### src/rtl/serial_subtractor.sv
// Bit-serial unsigned subtractor: one difference bit per clock, LSB first.
// A request accepted in IDLE takes WIDTH RUN cycles, then a one-cycle DONE pulse.
module serial_subtractor #(
   parameter int WIDTH = 8
) (
   input  logic             clk,
   input  logic             rst_n,
   input  logic             start,
   input  logic [WIDTH-1:0] a,
   input  logic [WIDTH-1:0] b,
   output logic             busy,
   output logic             done,
   output logic [WIDTH-1:0] d,
   output logic             bo
);

   localparam int CW = (WIDTH > 1) ? $clog2(WIDTH) : 1;

   typedef enum logic [1:0] {
      IDLE = 2'd0,
      RUN  = 2'd1,
      DONE = 2'd2
   } state_t;

   state_t           r_state;
   state_t           w_state_next;
   logic [WIDTH-1:0] r_ra;
   logic [WIDTH-1:0] r_rb;
   logic [WIDTH-1:0] r_res;
   logic [CW-1:0]    r_cnt;
   logic             r_borrow;
   logic [WIDTH-1:0] r_d;
   logic             r_bo;

   logic             w_x;
   logic             w_y;
   logic             w_diff;
   logic             w_borrow_next;
   logic             w_last;

   assign w_x           = r_ra[0];
   assign w_y           = r_rb[0];
   assign w_diff        = w_x ^ w_y ^ r_borrow;
   assign w_borrow_next = (~w_x & w_y) | (~(w_x ^ w_y) & r_borrow);
   assign w_last        = (r_cnt == CW'(WIDTH - 1));

   always_ff @(posedge clk) begin
      if (!rst_n) begin
         r_state <= IDLE;
      end else begin
         r_state <= w_state_next;
      end
   end

   always_comb begin
      w_state_next = r_state;
      case (r_state)
         IDLE:    if (start) w_state_next = RUN;
         RUN:     if (w_last) w_state_next = DONE;
         DONE:    w_state_next = IDLE;
         default: w_state_next = IDLE;
      endcase
   end

   always_ff @(posedge clk) begin
      if (!rst_n) begin
         r_ra     <= '0;
         r_rb     <= '0;
         r_res    <= '0;
         r_cnt    <= '0;
         r_borrow <= 1'b0;
         r_d      <= '0;
         r_bo     <= 1'b0;
      end else begin
         case (r_state)
            IDLE: begin
               if (start) begin
                  r_ra     <= a;
                  r_rb     <= b;
                  r_borrow <= 1'b0;
                  r_cnt    <= '0;
               end
            end
            RUN: begin
               // Difference bits enter at the MSB so the first bit ends up at bit 0.
               r_res    <= {w_diff, r_res[WIDTH-1:1]};
               r_borrow <= w_borrow_next;
               r_ra     <= r_ra >> 1;
               r_rb     <= r_rb >> 1;
               if (w_last) begin
                  r_cnt <= '0;
                  r_d   <= {w_diff, r_res[WIDTH-1:1]};
                  r_bo  <= w_borrow_next;
               end else begin
                  r_cnt <= r_cnt + CW'(1);
               end
            end
            default: ;
         endcase
      end
   end

   assign busy = (r_state == RUN);
   assign done = (r_state == DONE);
   assign d    = r_d;
   assign bo   = r_bo;

endmodule

### config.mk
export PLATFORM = asap7
export DESIGN_NAME = serial_subtractor
export DESIGN_NICKNAME = d
export VERILOG_FILES = /design/src/rtl/serial_subtractor.sv
export SDC_FILE = /design/constraint.sdc
export NUM_CORES = 1
export LEC_CHECK = 0
export ABC_AREA = 1
export ABC_CLOCK_PERIOD_IN_PS = 240
export BUFFER_PORTS_ARGS = -buffer_cell BUFx2_ASAP7_75t_R
export CAP_MARGIN = 10
export CORE_ASPECT_RATIO = 1.75
export CORE_UTILIZATION = 55
export CORNER = TC
export CTS_BUF_LIST = BUFx16f_ASAP7_75t_R
export DETAILED_ROUTE_END_ITERATION = 16
export GPL_ROUTABILITY_DRIVEN = 0
export PLACE_DENSITY = 0.78
export REMOVE_ABC_BUFFERS = 1
export SLEW_MARGIN = 10
export SYNTH_ARGS = -nofsm -noshare
export SYNTH_HDL_FRONTEND = slang
export SYNTH_SLANG_ARGS = --single-unit
### constraint.sdc
# times in ps, capacitances in fF
create_clock -name clk -period 240 [get_ports clk]
set_input_delay 12 -clock clk [delete_from_list [all_inputs] [get_ports clk]]
set_output_delay 12 -clock clk [all_outputs]
set_load 10 [all_outputs]
=== Word level (Yosys, flattened, before mapping) ===
Cells that the tools add are included.

* Register bits: 39
* Latch bits: 0
* RAM bits: 0
* Bits in read-only memories: 0
* Input bits: 19
* Memories kept: 0

* Add/sub/neg operators: 1
* Multipliers: 0
* Divide/modulo/power cells: 0
* Magnitude comparators: 0
* Equality and inequality tests: 5
* Shift operators: 0
* Mux-type cells: 12
* Bitwise logic cells: 7
* Reductions and logical operators: 5

{| class="wikitable"
|+ Operators by type and width
! operator !! count
|-
| 8-bit one-hot mux with 2 select lines || 2
|-
| 8-bit two-way mux || 2
|-
| 3-bit two-way mux || 2
|-
| 3-bit one-hot mux with 2 select lines || 1
|-
| 2-bit AND reduction || 3
|-
| 2-bit two-way mux || 2
|-
| 2-bit one-hot mux with 2 select lines || 1
|-
| 3-bit by 1-bit adder with 3-bit output, second input constant || 1
|-
| 3-bit == test, second input constant || 1
|-
| 1-bit bitwise AND || 2
|-
| 2-bit by 1-bit == test with 1-bit output, second input constant || 1
|-
| 2-bit == test, second input constant || 1
|-
| 2-bit zero test || 1
|-
| 2-bit by 1-bit inequality test with 1-bit output, second input constant || 1
|-
| 2-bit inequality test, second input constant || 1
|-
| 1-bit NOT || 2
|-
| 1-bit one-hot mux with 2 select lines || 1
|-
| 2-bit nonzero test || 1
|-
| 1-bit XOR || 2
|-
| 1-bit two-way mux || 1
|-
| 1-bit OR || 1
|}

=== Depth between registers and ports, before layout ===
Gate-level depths: netlist of run 1.

* Depth in word-level cells: 5
* Gate-level depth with buffers: 6
* Mapped depth without buffers: 5

=== Least setup slack after synthesis of run 1 ===
Ideal clock, no wire load.

* Path type: reg2reg
* Start point: reg r_state[1]
* End point: reg r_cnt[2]
* Data arrival time: 183.6 ps
* Data required time: 218.5 ps
* Slack: 34.9 ps
* Stages on the path, launching flop included: 6
* Clock period less this slack: 205.1 ps
* Cell sequence: DFFHQNx1 > INVx2 > NOR2x2 > BUFx3 > NAND3x1 > AOI21x1

* Longest elaborated chain between the ends: 3

{| class="wikitable"
|+ Ends and longest elaborated chain
! item !! line !! text
|-
| from (decl) || 25 || <nowiki>state_t r_state;</nowiki>
|-
| from (signal assigned) || 51 || <nowiki>r_state <= w_state_next;</nowiki>
|-
| 2-bit by 1-bit == test with 1-bit output * || -- ||
|-
| named net busy || 11 || <nowiki>output logic busy,</nowiki>
|-
| 2-bit nonzero test (no source line) || -- ||
|-
| 2-bit AND reduction (no source line) || -- ||
|-
| to (signal assigned) || 95 || <nowiki>r_cnt <= r_cnt + CW'(1);</nowiki>
|-
| to (decl) || 30 || <nowiki>logic [CW-1:0] r_cnt;</nowiki>
|}

The timed path passes the listed nets; every way through them passes the cells marked *.
A chain may end at the register's enable or synchronous reset.

=== Final worst setup path of run 1 ===
* Start point: reg r_state[0]
* End point: out busy

* Longest elaborated chain between the ends: 1

{| class="wikitable"
|+ Ends and longest elaborated chain
! item !! line !! text
|-
| 2-bit by 1-bit == test with 1-bit output || 103 || <nowiki>assign busy = (r_state == RUN);</nowiki>
|-
| to (decl) || 11 ||
|}

No other way between the ends.

==> reports/qor_table.md, run 1 <==
| Step | Result | Reported |
| --- | --- | --- |
| final layout | Area used by sequential logic in the layout | 11.1 sq um |
| synth | Flops & latches, synth | 38 |
| power | Sequential fraction of design power | 40.1% |
| die | Die Area | 89.0 sq um |
| synth | Syn. warnings | 1 |
| power | Part of the total power dissipated in the clock network | 43.8% |
| timing | Highest Clock Rate | 4.38 GHz |
| worst hold path | Cell count of the worst hold path | 4 |
| synth | Synth top cells by count | INVx1_ASAP7_75t_R (39), DFFHQNx1_ASAP7_75t_R (38), AOI21x1_ASAP7_75t_R (36) |
| clocking | Sinks on the clock net | 38 |
| clocking | Master cell of the clock root buffer | BUFx16f_ASAP7_75t_R |
| power | Sw frac | 26.9% |
| run status | Outcome | finished, final reports clean |
| power | Cell leakage power | 0.0290 uW |
| power | VDD IR-drop max | 13.2 mV |
| route | Detail Route Antenna Nets | 0 |
| critical path | Internal reg-to-reg setup slack | 36 ps |
| worst hold path | Worst hold path class | in -> reg |
| critical path | Worst setup path startpoint | r_state[0] |
| die | Io pins | 30 |
| worst hold path | Source of the worst hold timing path | b[4] |
| critical path | Reg2Reg Launch Point | r_cnt[0] |
| global routing | Number of global-route vias before repair | 1910 |
| synth | Dominant cells by area after synthesis | DFFHQNx1_ASAP7_75t_R (37%), AOI21x1_ASAP7_75t_R (14%), OAI21x1_ASAP7_75t_R (9.8%) |
| route | Highest Signal Layer | M5 |
| critical path | Required time of the worst setup path | 228 ps |
| clocking | Clock-pin slew on the worst setup and hold paths | 11 ps |
| route | DRC errors left | 0 |
| route | First-pass iteration count of the detailed router | 2 |
| synth | Cell area after synthesis | 29.9 sq um |
| synth | Average instance area after synthesis | 0.126 sq um |
| critical path | Number of cells on the worst reg-to-reg path | 4 |
| synth | Count of cell types in the netlist | 21 |
| timing | Headroom to the max-slew limit | 62.2% |
| route | Wire length on M2 | 153 um |
| global routing | First-pass GRT wire length | 770 um |
| timing | Worst-margin pin slew | 121 ps |
| final layout | Total of fill cells in the finished design | 282 |
| critical path | CP Max Fanout | 12 |
| final layout | Total inserted antenna cells | 0 |
| timing | Post-route fraction of the period consumed by the critical path | 95.0% |
| timing | Setup violators final | 0 |
| die | Die extent in x | 7.57 um |
| power | Pwr/cell area | 14900 nW/um^2 |
| synth | Post-synthesis cell type with the largest combined area | DFFHQNx1_ASAP7_75t_R |
| critical path | CP Class | reg -> out |
| route | Vias | 1852 |
| clocking | Source-to-sink clock delay at the later pin of the worst-skew pair | 40 ps |
| place | Post-detailed-placement half-perimeter wirelength | 319 um |
| clocking | Number of CTS-inserted buffers | 5 |
| place | Number of input and output port buffers inserted | 29 |
| worst hold path | End of the worst hold path | r_rb[4] |
| power | Power spent charging and discharging nets | 142 uW |
| route | Total wire length after detailed routing | 433 um |
| final layout | Nets | 290 |
| critical path | Setup crit start kind | register |
| synth | Dominant synthesized flop cell | DFFHQNx1_ASAP7_75t_R |
| route | Iteration-0 DRC Markers | 31 |
| final layout | Footprint of the multi-input gates | 15.3 sq um |
| route | Post-detailed-route wirelength per cell | 1.27 um |
| final layout | Fraction of layout cells with a size suffix above 1 | 26.9% |
| die | Std cell rows | 35 |
| power | Power Internal | 387 uW |
| synth | Sequential-to-total area share from yosys stat | 37.1% |
| timing | Clock skew after layout | 2.14 ps |
| critical path | Reg-to-reg endpoint | r_cnt[2] |
| critical path | Signal arrival time at the worst endpoint | 216 ps |
| timing | Post-route minimum period | 228 ps |
| clocking | Buffers from clock root to sink, at most | 2 |
| route | Detail-routed via count per cell | 5.43 |
| timing | Max-slew violation count | 0 |
| global routing | Total congestion overflow after global routing | 0 |
| route | M4 wire len | 21 um |
| synth | Ys async rst share | 0% |
| clocking | # H-tree levels | 2 |
| synth | Most frequent cell after synthesis | INVx1_ASAP7_75t_R |
| critical path | Nature of the critical path endpoint | output port |
| die | Chip Height | 11.8 um |
| global routing | Overall Global Routing Usage | 6.58% |
| timing | Final total negative setup slack | 0 ps |
| synth | Post-Syn Instances | 237 |
| flow run | Max Cap Viol | 0 |
| final layout | Design area | 35.6 sq um |
| timing | Count of final hold-check violations | 0 |
| route | Routed wl M3 | 236 um |
| power | Part of the power in combinational logic | 16.0% |
| place | Placed cell areas | 33.5 sq um |
| synth | Post-synth top area share | 37.1% |
| die | Placeable Area | 52.1 sq um |
| die | Initial Utilization | 57.4% |
| global routing | Maximum number of pins on one net before global-route repair | 32 |
| final layout | Synthesis-to-layout area growth | 19.2% |
| clocking | CTS tree | built |
| timing | Setup repair after global routing missed its margin | false |
state kept, by name, indices dropped and copies added, names as in the netlist:
signal / flops
bo: 1
r_borrow: 1
r_cnt: 3
d: 8
r_rb: 8
r_state: 2
r_ra: 8
r_res: 7
placed cells by master, fill, tap and decap left out:
master,netlist,final
AND2x2_ASAP7_75t_R,14,14
AND3x1_ASAP7_75t_R,2,2
AO21x1_ASAP7_75t_R,7,7
AOI21x1_ASAP7_75t_R,36,36
BUFx10_ASAP7_75t_R,0,1
BUFx16f_ASAP7_75t_R,0,5
BUFx2_ASAP7_75t_R,4,31
BUFx3_ASAP7_75t_R,7,8
BUFx6f_ASAP7_75t_R,0,2
DFFHQNx1_ASAP7_75t_R,38,37
DFFHQNx2_ASAP7_75t_R,0,1
FAx1_ASAP7_75t_R,1,1
INVx1_ASAP7_75t_R,39,39
INVx2_ASAP7_75t_R,1,1
INVx3_ASAP7_75t_R,1,3
INVx5_ASAP7_75t_R,0,1
NAND2x1_ASAP7_75t_R,33,33
NAND2x2_ASAP7_75t_R,2,2
NAND3x1_ASAP7_75t_R,10,10
NOR2x1_ASAP7_75t_R,7,7
NOR2x2_ASAP7_75t_R,1,1
NOR3x1_ASAP7_75t_R,1,1
OA21x2_ASAP7_75t_R,3,3
OAI21x1_ASAP7_75t_R,25,25
what timing repair did:
action	4_1_cts	5_1_grt
gates resized for setup	0	1
setup buffers	1	0
endpoints found under the hold margin	2	0
hold buffers	2	0
setup endpoints to repair	1	1
worst max-delay path: stages, from the launching register on:
cell and delay (ps):
DFFHQNx2_ASAP7_75t_R 74, NOR2x2_ASAP7_75t_R 26, BUFx6f_ASAP7_75t_R 29, BUFx2_ASAP7_75t_R 42
logic make-up after synthesis:
group,synth area share [%]
AND/OR/NAND/NOR,23.8
buffers and inverters,11.6
adder cells (fa/ha/maj),0.683
flip-flops,37.1
AO/OA/AOI/OAI,26.9
cell type report:
| class | instances | share of cell area [%] |
|---|---|---|
| clock buffers | 5 | 4.50 |
| clock inverters | 3 | 0.696 |
| inverters | 41 | 5.16 |
| multi-input cells | 142 | 43.1 |
| flip-flops and latches | 38 | 31.2 |
| well taps | 70 | 5.73 |
| repair buffers | 42 | 9.70 |
power by group through the flow:
stage,logic (uW),clock network (uW),registers (uW)
finish,84.8,232,212
global route,89.3,240,213
detailed placement,84.5,0,217
CTS,85.5,233,212
floorplan,64.9,0,216
global placement,83.7,0,216
worst max-delay path by stage:
stage / to / slack, ps / cells after the start
3_5_place_dp: r_ra[0] / 25 / 6
4_1_cts: busy / 5 / 3
5_1_grt: busy / 7 / 3
2_1_floorplan: r_cnt[2] / -87 / 5
6_report: busy / 12 / 3
3_3_place_gp: r_ra[0] / 28 / 6
through the flow:
stage                     total power, uW  utilization, %  cells  worst slack, ps  hold WS, ps
after floorplan                       281               -    221            -86.7         12.5
after global placement                300            64.4    330             28.2         40.3
after detailed placement              301            64.4    330             25.2         40.4
after CTS                             531            68.4    341             5.03         13.4
after global routing                  542            68.4    341             6.68         13.6
final                                 529            68.4    341             11.9         13.7
metal layers:
metal  GRT usage, %  vias to the layer above
M7                0                        -
M6                0                        0
M5             2.81                        0
M4             2.11                       20
M3             15.0                       45
M2             11.8                      986
M1                -                      801
(Power assumes the default switching activity.)
==> run 2, diff against run 1 <==
--- a/config.mk
+++ b/config.mk
@@ -6,7 +6,7 @@
 export NUM_CORES = 1
 export LEC_CHECK = 0
 export ABC_AREA = 1
-export ABC_CLOCK_PERIOD_IN_PS = 240
+export ABC_CLOCK_PERIOD_IN_PS = 238
 export BUFFER_PORTS_ARGS = -buffer_cell BUFx2_ASAP7_75t_R
 export CAP_MARGIN = 10
 export CORE_ASPECT_RATIO = 1.75
==> constraint.sdc (replaced) <==
# times in ps, capacitances in fF
create_clock -name clk -period 238 [get_ports clk]
set_input_delay 11.9 -clock clk [delete_from_list [all_inputs] [get_ports clk]]
set_output_delay 11.9 -clock clk [all_outputs]
set_load 10 [all_outputs]
==> run 2 against run 1 <==
Net effect: cell count is 0.29% higher; sequential share of layout area about the same; first-iteration DRC count is 58% lower; clock skew about the same; critical endpoint unchanged; total power increased by 0.15%; global-route usage about the same; wire length down 1.6%; clock-buffer cell count stayed put; core utilization grew 0.084 points.
==> reports/qor_table.md, run 2 (synthesized netlist as in run 1, its figures left out) <==
| Step | Result | Reported |
| --- | --- | --- |
| timing | Clock skew after layout | 2.09 ps |
| timing | Count of final hold-check violations | 0 |
| run status | Outcome | finished, final reports clean |
| power | Pwr/cell area | 14900 nW/um^2 |
| route | DRC errors left | 0 |
| final layout | Non-filler instance count after layout | 342 |
| die | Initial Utilization | 57.4% |
| final layout | Nets | 291 |
| route | Detail Route Antenna Nets | 0 |
| clocking | Master cell of the clock root buffer | BUFx16f_ASAP7_75t_R |
| place | Placed cell areas | 33.6 sq um |
| critical path | Setup crit start kind | register |
| final layout | Total of fill cells in the finished design | 302 |
| clocking | Number of CTS-inserted buffers | 5 |
| route | Iteration-0 DRC Markers | 13 |
| critical path | Nature of the critical path endpoint | output port |
| worst hold path | Worst hold path class | in -> reg |
| final layout | Design area | 35.7 sq um |
| critical path | Required time of the worst setup path | 226 ps |
| die | Die extent in x | 7.57 um |
| critical path | CP Class | reg -> out |
| flow run | Max Cap Viol | 0 |
| timing | Setup repair after global routing missed its margin | false |
| global routing | Total congestion overflow after global routing | 0 |
| route | First-pass iteration count of the detailed router | 2 |
| power | Overall power after layout | 530 uW |
| clocking | Sinks on the clock net | 38 |
| timing | Post-route fraction of the period consumed by the critical path | 97.1% |
| global routing | Overall Global Routing Usage | 6.63% |
| global routing | Maximum number of pins on one net before global-route repair | 32 |
| place | Placed cell count | 331 |
| route | Total wire length after detailed routing | 426 um |
| final layout | Synthesis-to-layout area growth | 19.3% |
| final layout | Fraction of layout cells with a size suffix above 1 | 27.2% |
| critical path | CP Max Fanout | 12 |
| timing | Worst-margin pin slew | 116 ps |
| timing | Setup violators final | 0 |
| die | Chip Height | 11.8 um |
| die | Die Area | 89.0 sq um |
| place | Number of input and output port buffers inserted | 29 |
| clocking | Clock-pin slew on the worst setup and hold paths | 11 ps |
| critical path | Signal arrival time at the worst endpoint | 219 ps |
| clocking | # H-tree levels | 2 |
| route | Vias | 1860 |
| die | Placeable Area | 52.1 sq um |
| final layout | Footprint of the multi-input gates | 15.3 sq um |
| global routing | First-pass GRT wire length | 775 um |
| timing | Max-slew violation count | 0 |
| timing | Highest Clock Rate | 4.33 GHz |
| route | Post-detailed-route wirelength per cell | 1.25 um |
| final layout | Area used by sequential logic in the layout | 11.1 sq um |
| timing | Final total negative setup slack | 0 ps |
| route | Detail-routed via count per cell | 5.44 |
| power | VDD IR-drop max | 10.4 mV |
| power | Cell leakage power | 0.0291 uW |
| die | Std cell rows | 35 |
| global routing | Number of global-route vias before repair | 1963 |
| clocking | Buffers from clock root to sink, at most | 2 |
| timing | Headroom to the max-slew limit | 63.6% |
| timing | Post-route minimum period | 231 ps |
| clocking | Source-to-sink clock delay at the later pin of the worst-skew pair | 40 ps |
| clocking | CTS tree | built |
| place | Post-detailed-placement half-perimeter wirelength | 325 um |
| final layout | Commonest non-fill, non-tap cell in the layout | INVx1_ASAP7_75t_R |
| final layout | Most frequent cells in the layout | INVx1_ASAP7_75t_R (39), DFFHQNx1_ASAP7_75t_R (37), AOI21x1_ASAP7_75t_R (36), NAND2x1_ASAP7_75t_R (33), BUFx2_ASAP7_75t_R (31) |
| die | Io pins | 30 |
| final layout | Total inserted antenna cells | 0 |
## run 2: final timing paths
kind                                  to  cells after the start  slack (ps)  startpoint
worst max-delay path                busy                      3           7  r_state[0]
worst min-delay path             r_rb[1]                      4          14        b[1]
worst max register to register   r_ra[0]                      6          35  r_state[0]
worst min register to register  r_res[2]                      1          56    r_res[3]
## run 2: critical path: stages, from the launching register on
cell and delay, ps:
DFFHQNx2_ASAP7_75t_R 74, NOR2x2_ASAP7_75t_R 26, BUFx6f_ASAP7_75t_R 29, BUFx2_ASAP7_75t_R 43
## run 2: power by group
| group | switching [uW] | total, uW | internal [uW] |
|---|---|---|---|
| clock network | 79.5 | 229 | 149 |
| logic | 52.9 | 87.1 | 34.2 |
| registers | 7.78 | 214 | 206 |
| total | 140 | 530 | 390 |
## run 2: stage by stage
step                      hold slack (ps)  utilization (%)  setup slack, ps
after floorplan                      12.4                -            -88.7
after global placement               40.2             64.6             26.5
after detailed placement             40.2             64.6             23.4
after CTS                            13.0             68.5            0.510
after global routing                 13.5             68.5             2.69
final                                13.7             68.5             7.01
## run 2: final cells by class
type                       instances  area share [%]
tap                               70            5.72
inverter                          41            5.15
multi-input combinational        142            43.0
timing repair buffer              43            9.93
sequential                        38            31.1
clock buffer                       5            4.50
clock inverter                     3           0.572
## run 2: routing by layer
metal | vias to the layer above | wire (um) | track usage [%]
M7 | - | 0 | 0
M6 | 0 | 0 | 0
M5 | 0 | 21 | 3.13
M4 | 22 | 21 | 2.21
M3 | 43 | 234 | 14.7
M2 | 992 | 148 | 12.0
M1 | 803 | - | -
## run 2: repair_timing
item / 4_1_cts / 5_1_grt
setup endpoints to repair: 1 / 1
hold endpoints to repair: 2 / 0
setup buffers: 1 / 0
hold buffers: 2 / 0
gates resized for setup: 0 / 1
==> run 3, diff against run 2 <==
--- a/config.mk
+++ b/config.mk
@@ -6,16 +6,17 @@
 export NUM_CORES = 1
 export LEC_CHECK = 0
 export ABC_AREA = 1
-export ABC_CLOCK_PERIOD_IN_PS = 238
+export ABC_CLOCK_PERIOD_IN_PS = 210
 export BUFFER_PORTS_ARGS = -buffer_cell BUFx2_ASAP7_75t_R
 export CAP_MARGIN = 10
 export CORE_ASPECT_RATIO = 1.75
-export CORE_UTILIZATION = 55
+export CORE_UTILIZATION = 52
 export CORNER = TC
 export CTS_BUF_LIST = BUFx16f_ASAP7_75t_R
 export DETAILED_ROUTE_END_ITERATION = 16
 export GPL_ROUTABILITY_DRIVEN = 0
-export PLACE_DENSITY = 0.78
+export PLACE_DENSITY = 0.77
+export RECOVER_POWER = 50
 export REMOVE_ABC_BUFFERS = 1
 export SLEW_MARGIN = 10
 export SYNTH_ARGS = -nofsm -noshare
==> constraint.sdc (replaced) <==
# times in ps, capacitances in fF
create_clock -name clk -period 210 [get_ports clk]
set_input_delay 10.5 -clock clk [delete_from_list [all_inputs] [get_ports clk]]
set_output_delay 10.5 -clock clk [all_outputs]
set_load 10 [all_outputs]
==> run 3 against run 2 <==
Net effect: clock skew is essentially flat; sequential cell count did not move; sequential share of layout area shrank 1.4 points.
==> reports/qor_table.md, run 3 (synthesized netlist as in run 1, its figures left out) <==
| Step | Result | Reported |
| --- | --- | --- |
| run status | Outcome | finished, final reports clean |
| worst hold path | Source of the worst hold timing path | a[1] |
| critical path | Nature of the critical path endpoint | output port |
| global routing | Maximum number of pins on one net before global-route repair | 23 |
| critical path | Internal reg-to-reg setup slack | 9 ps |
| clocking | Master cell of the clock root buffer | BUFx16f_ASAP7_75t_R |
| critical path | Crit path largest cell delay | 56 ps |
| clocking | # H-tree levels | 2 |
| timing | Post-route fraction of the period consumed by the critical path | 95.7% |
| timing | Highest Clock Rate | 4.97 GHz |
| place | Post-detailed-placement half-perimeter wirelength | 319 um |
| global routing | Number of global-route vias before repair | 1900 |
| timing | Worst hold slack | 11.1 ps |
| final layout | Synthesis-to-layout area growth | 24.6% |
| global routing | Overall Global Routing Usage | 6.26% |
| die | Io pins | 30 |
| final layout | Fraction of layout cells with a size suffix above 1 | 29.2% |
| timing | Setup violators final | 0 |
| power | Overall power after layout | 673 uW |
| route | Post-detailed-route wirelength per cell | 1.23 um |
| power | Power Internal | 508 uW |
| timing | Headroom to the max-slew limit | 55.9% |
| die | Die extent in x | 7.73 um |
| critical path | CP Class | reg -> out |
| timing | Post-route minimum period | 201 ps |
| final layout | Commonest non-fill, non-tap cell in the layout | INVx1_ASAP7_75t_R |
| critical path | CP Max Fanout | 2 |
| power | Sequential fraction of design power | 35.9% |
| critical path | CP max stage cell | DFFHQNx1_ASAP7_75t_R |
| critical path | Cell type with the highest occurrence count on the critical path | BUFx3_ASAP7_75t_R |
| critical path | Crit-path cells | BUFx3, BUFx3, NOR2x1, BUFx2 |
| final layout | Total inserted antenna cells | 0 |
| clocking | Sinks on the clock net | 38 |
| die | Die Area | 93.0 sq um |
| route | Detail Route Antenna Nets | 0 |
| critical path | Required time of the worst setup path | 200 ps |
| route | DRC errors left | 0 |
| power | VDD IR-drop max | 13.0 mV |
| worst hold path | Worst hold path class | in -> reg |
| timing | Max-slew violation count | 0 |
| die | Placeable Area | 55.1 sq um |
| clocking | Clock-pin slew on the worst setup and hold paths | 11 ps |
| critical path | Reg2Reg Launch Point | r_state[0] |
| clocking | CTS tree | built |
| global routing | Total congestion overflow after global routing | 0 |
| die | Std cell rows | 36 |
| power | Power spent charging and discharging nets | 165 uW |
| power | Cell leakage power | 0.0318 uW |
| clocking | Buffers from clock root to sink, at most | 2 |
| route | Total wire length after detailed routing | 435 um |
| final layout | Nets | 300 |
| clocking | Number of CTS-inserted buffers | 5 |
| die | Initial Utilization | 54.2% |
| route | Vias | 1864 |
| timing | Setup repair after global routing missed its margin | false |
| clocking | Source-to-sink clock delay at the later pin of the worst-skew pair | 40 ps |
| route | Iteration-0 DRC Markers | 16 |
| timing | Clock skew after layout | 2.04 ps |
| critical path | WP buf/inv | 3 |
| timing | Worst-margin pin slew | 141 ps |
| route | First-pass iteration count of the detailed router | 3 |
| final layout | Most frequent cells in the layout | INVx1_ASAP7_75t_R (39), DFFHQNx1_ASAP7_75t_R (38), AOI21x1_ASAP7_75t_R (36), NAND2x1_ASAP7_75t_R (33), BUFx2_ASAP7_75t_R (30) |
| flow run | Max Cap Viol | 0 |
| critical path | Setup crit start kind | register |
| place | Number of input and output port buffers inserted | 29 |
| power | Part of the power in combinational logic | 15.7% |
| route | Detail-routed via count per cell | 5.28 |
| power | Sw frac | 24.4% |
| die | Chip Height | 12.0 um |
| critical path | CP delay by family, top | buffers and inverters |
| critical path | Signal arrival time at the worst endpoint | 191 ps |
| power | Pwr/cell area | 18100 nW/um^2 |
| final layout | Total of fill cells in the finished design | 312 |
| power | Part of the total power dissipated in the clock network | 48.4% |
| timing | Count of final hold-check violations | 0 |
| critical path | Worst setup path startpoint | r_state[1] |
| global routing | First-pass GRT wire length | 764 um |
[run 3: worst paths after layout]
check        endpoint  depth (start not counted)
max              done                          4
max reg2reg   r_ra[2]                          6
min reg2reg  r_res[4]                          1
min           r_ra[1]                          4
[run 3: final cells by class]
type	instances	area, sq um	share of cell area, %
multi-input combinational	142	15.3	41.2
sequential	38	11.1	29.7
timing repair buffer	52	4.58	12.3
clock buffer	7	2.25	6.03
tap	72	2.10	5.64
inverter	41	1.84	4.93
clock inverter	1	0.0729	0.196
[run 3: power by group through the flow]
stage               sequential [uW]  combinational (uW)  clock, uW
floorplan                       246                74.2          0
global placement                246                 101          0
detailed placement              246                 102          0
CTS                             242                 103        327
global route                    242                 111        334
finish                          242                 106        326
[run 3: repair_timing]
item / 4_1_cts / 5_1_grt
hold buffers: 2 / 0
endpoints found under the setup margin: 1 / 15
cloned: 0 / 0
hold endpoints to repair: 2 / 0
setup buffers: 1 / 5
pin swaps: 0 / 2
resized for setup: 3 / 0
[run 3: worst register-to-register path: cells and delay by family (launching register included)]
family / cells / stage delay (ps)
AO/OA/AOI/OAI: 1 / 11
flip-flops: 1 / 59
buffers and inverters: 2 / 61
AND/OR/NAND/NOR: 3 / 58
[run 3: layer usage]
layer	vias up	global-route usage [%]	wire [um]
M1	821	-	-
M2	964	11.6	150
M3	56	13.6	237
M4	23	2.03	23
M5	0	2.96	23
M6	0	0	0
M7	-	0	0
[run 3: through the flow]
stage / util, % / cell area (sq um) / setup WS, ps / TNS, ps / instances
floorplan: - / 28.3 / -117 / -2052 / 221
global placement: 62.2 / 34.3 / 14.1 / 0 / 338
detailed placement: 62.2 / 34.3 / 7.47 / 0 / 338
CTS: 66.8 / 36.8 / 1.93 / 0 / 348
global route: 67.6 / 37.3 / 1.05 / 0 / 353
finish: 67.6 / 37.3 / 8.93 / 0 / 353
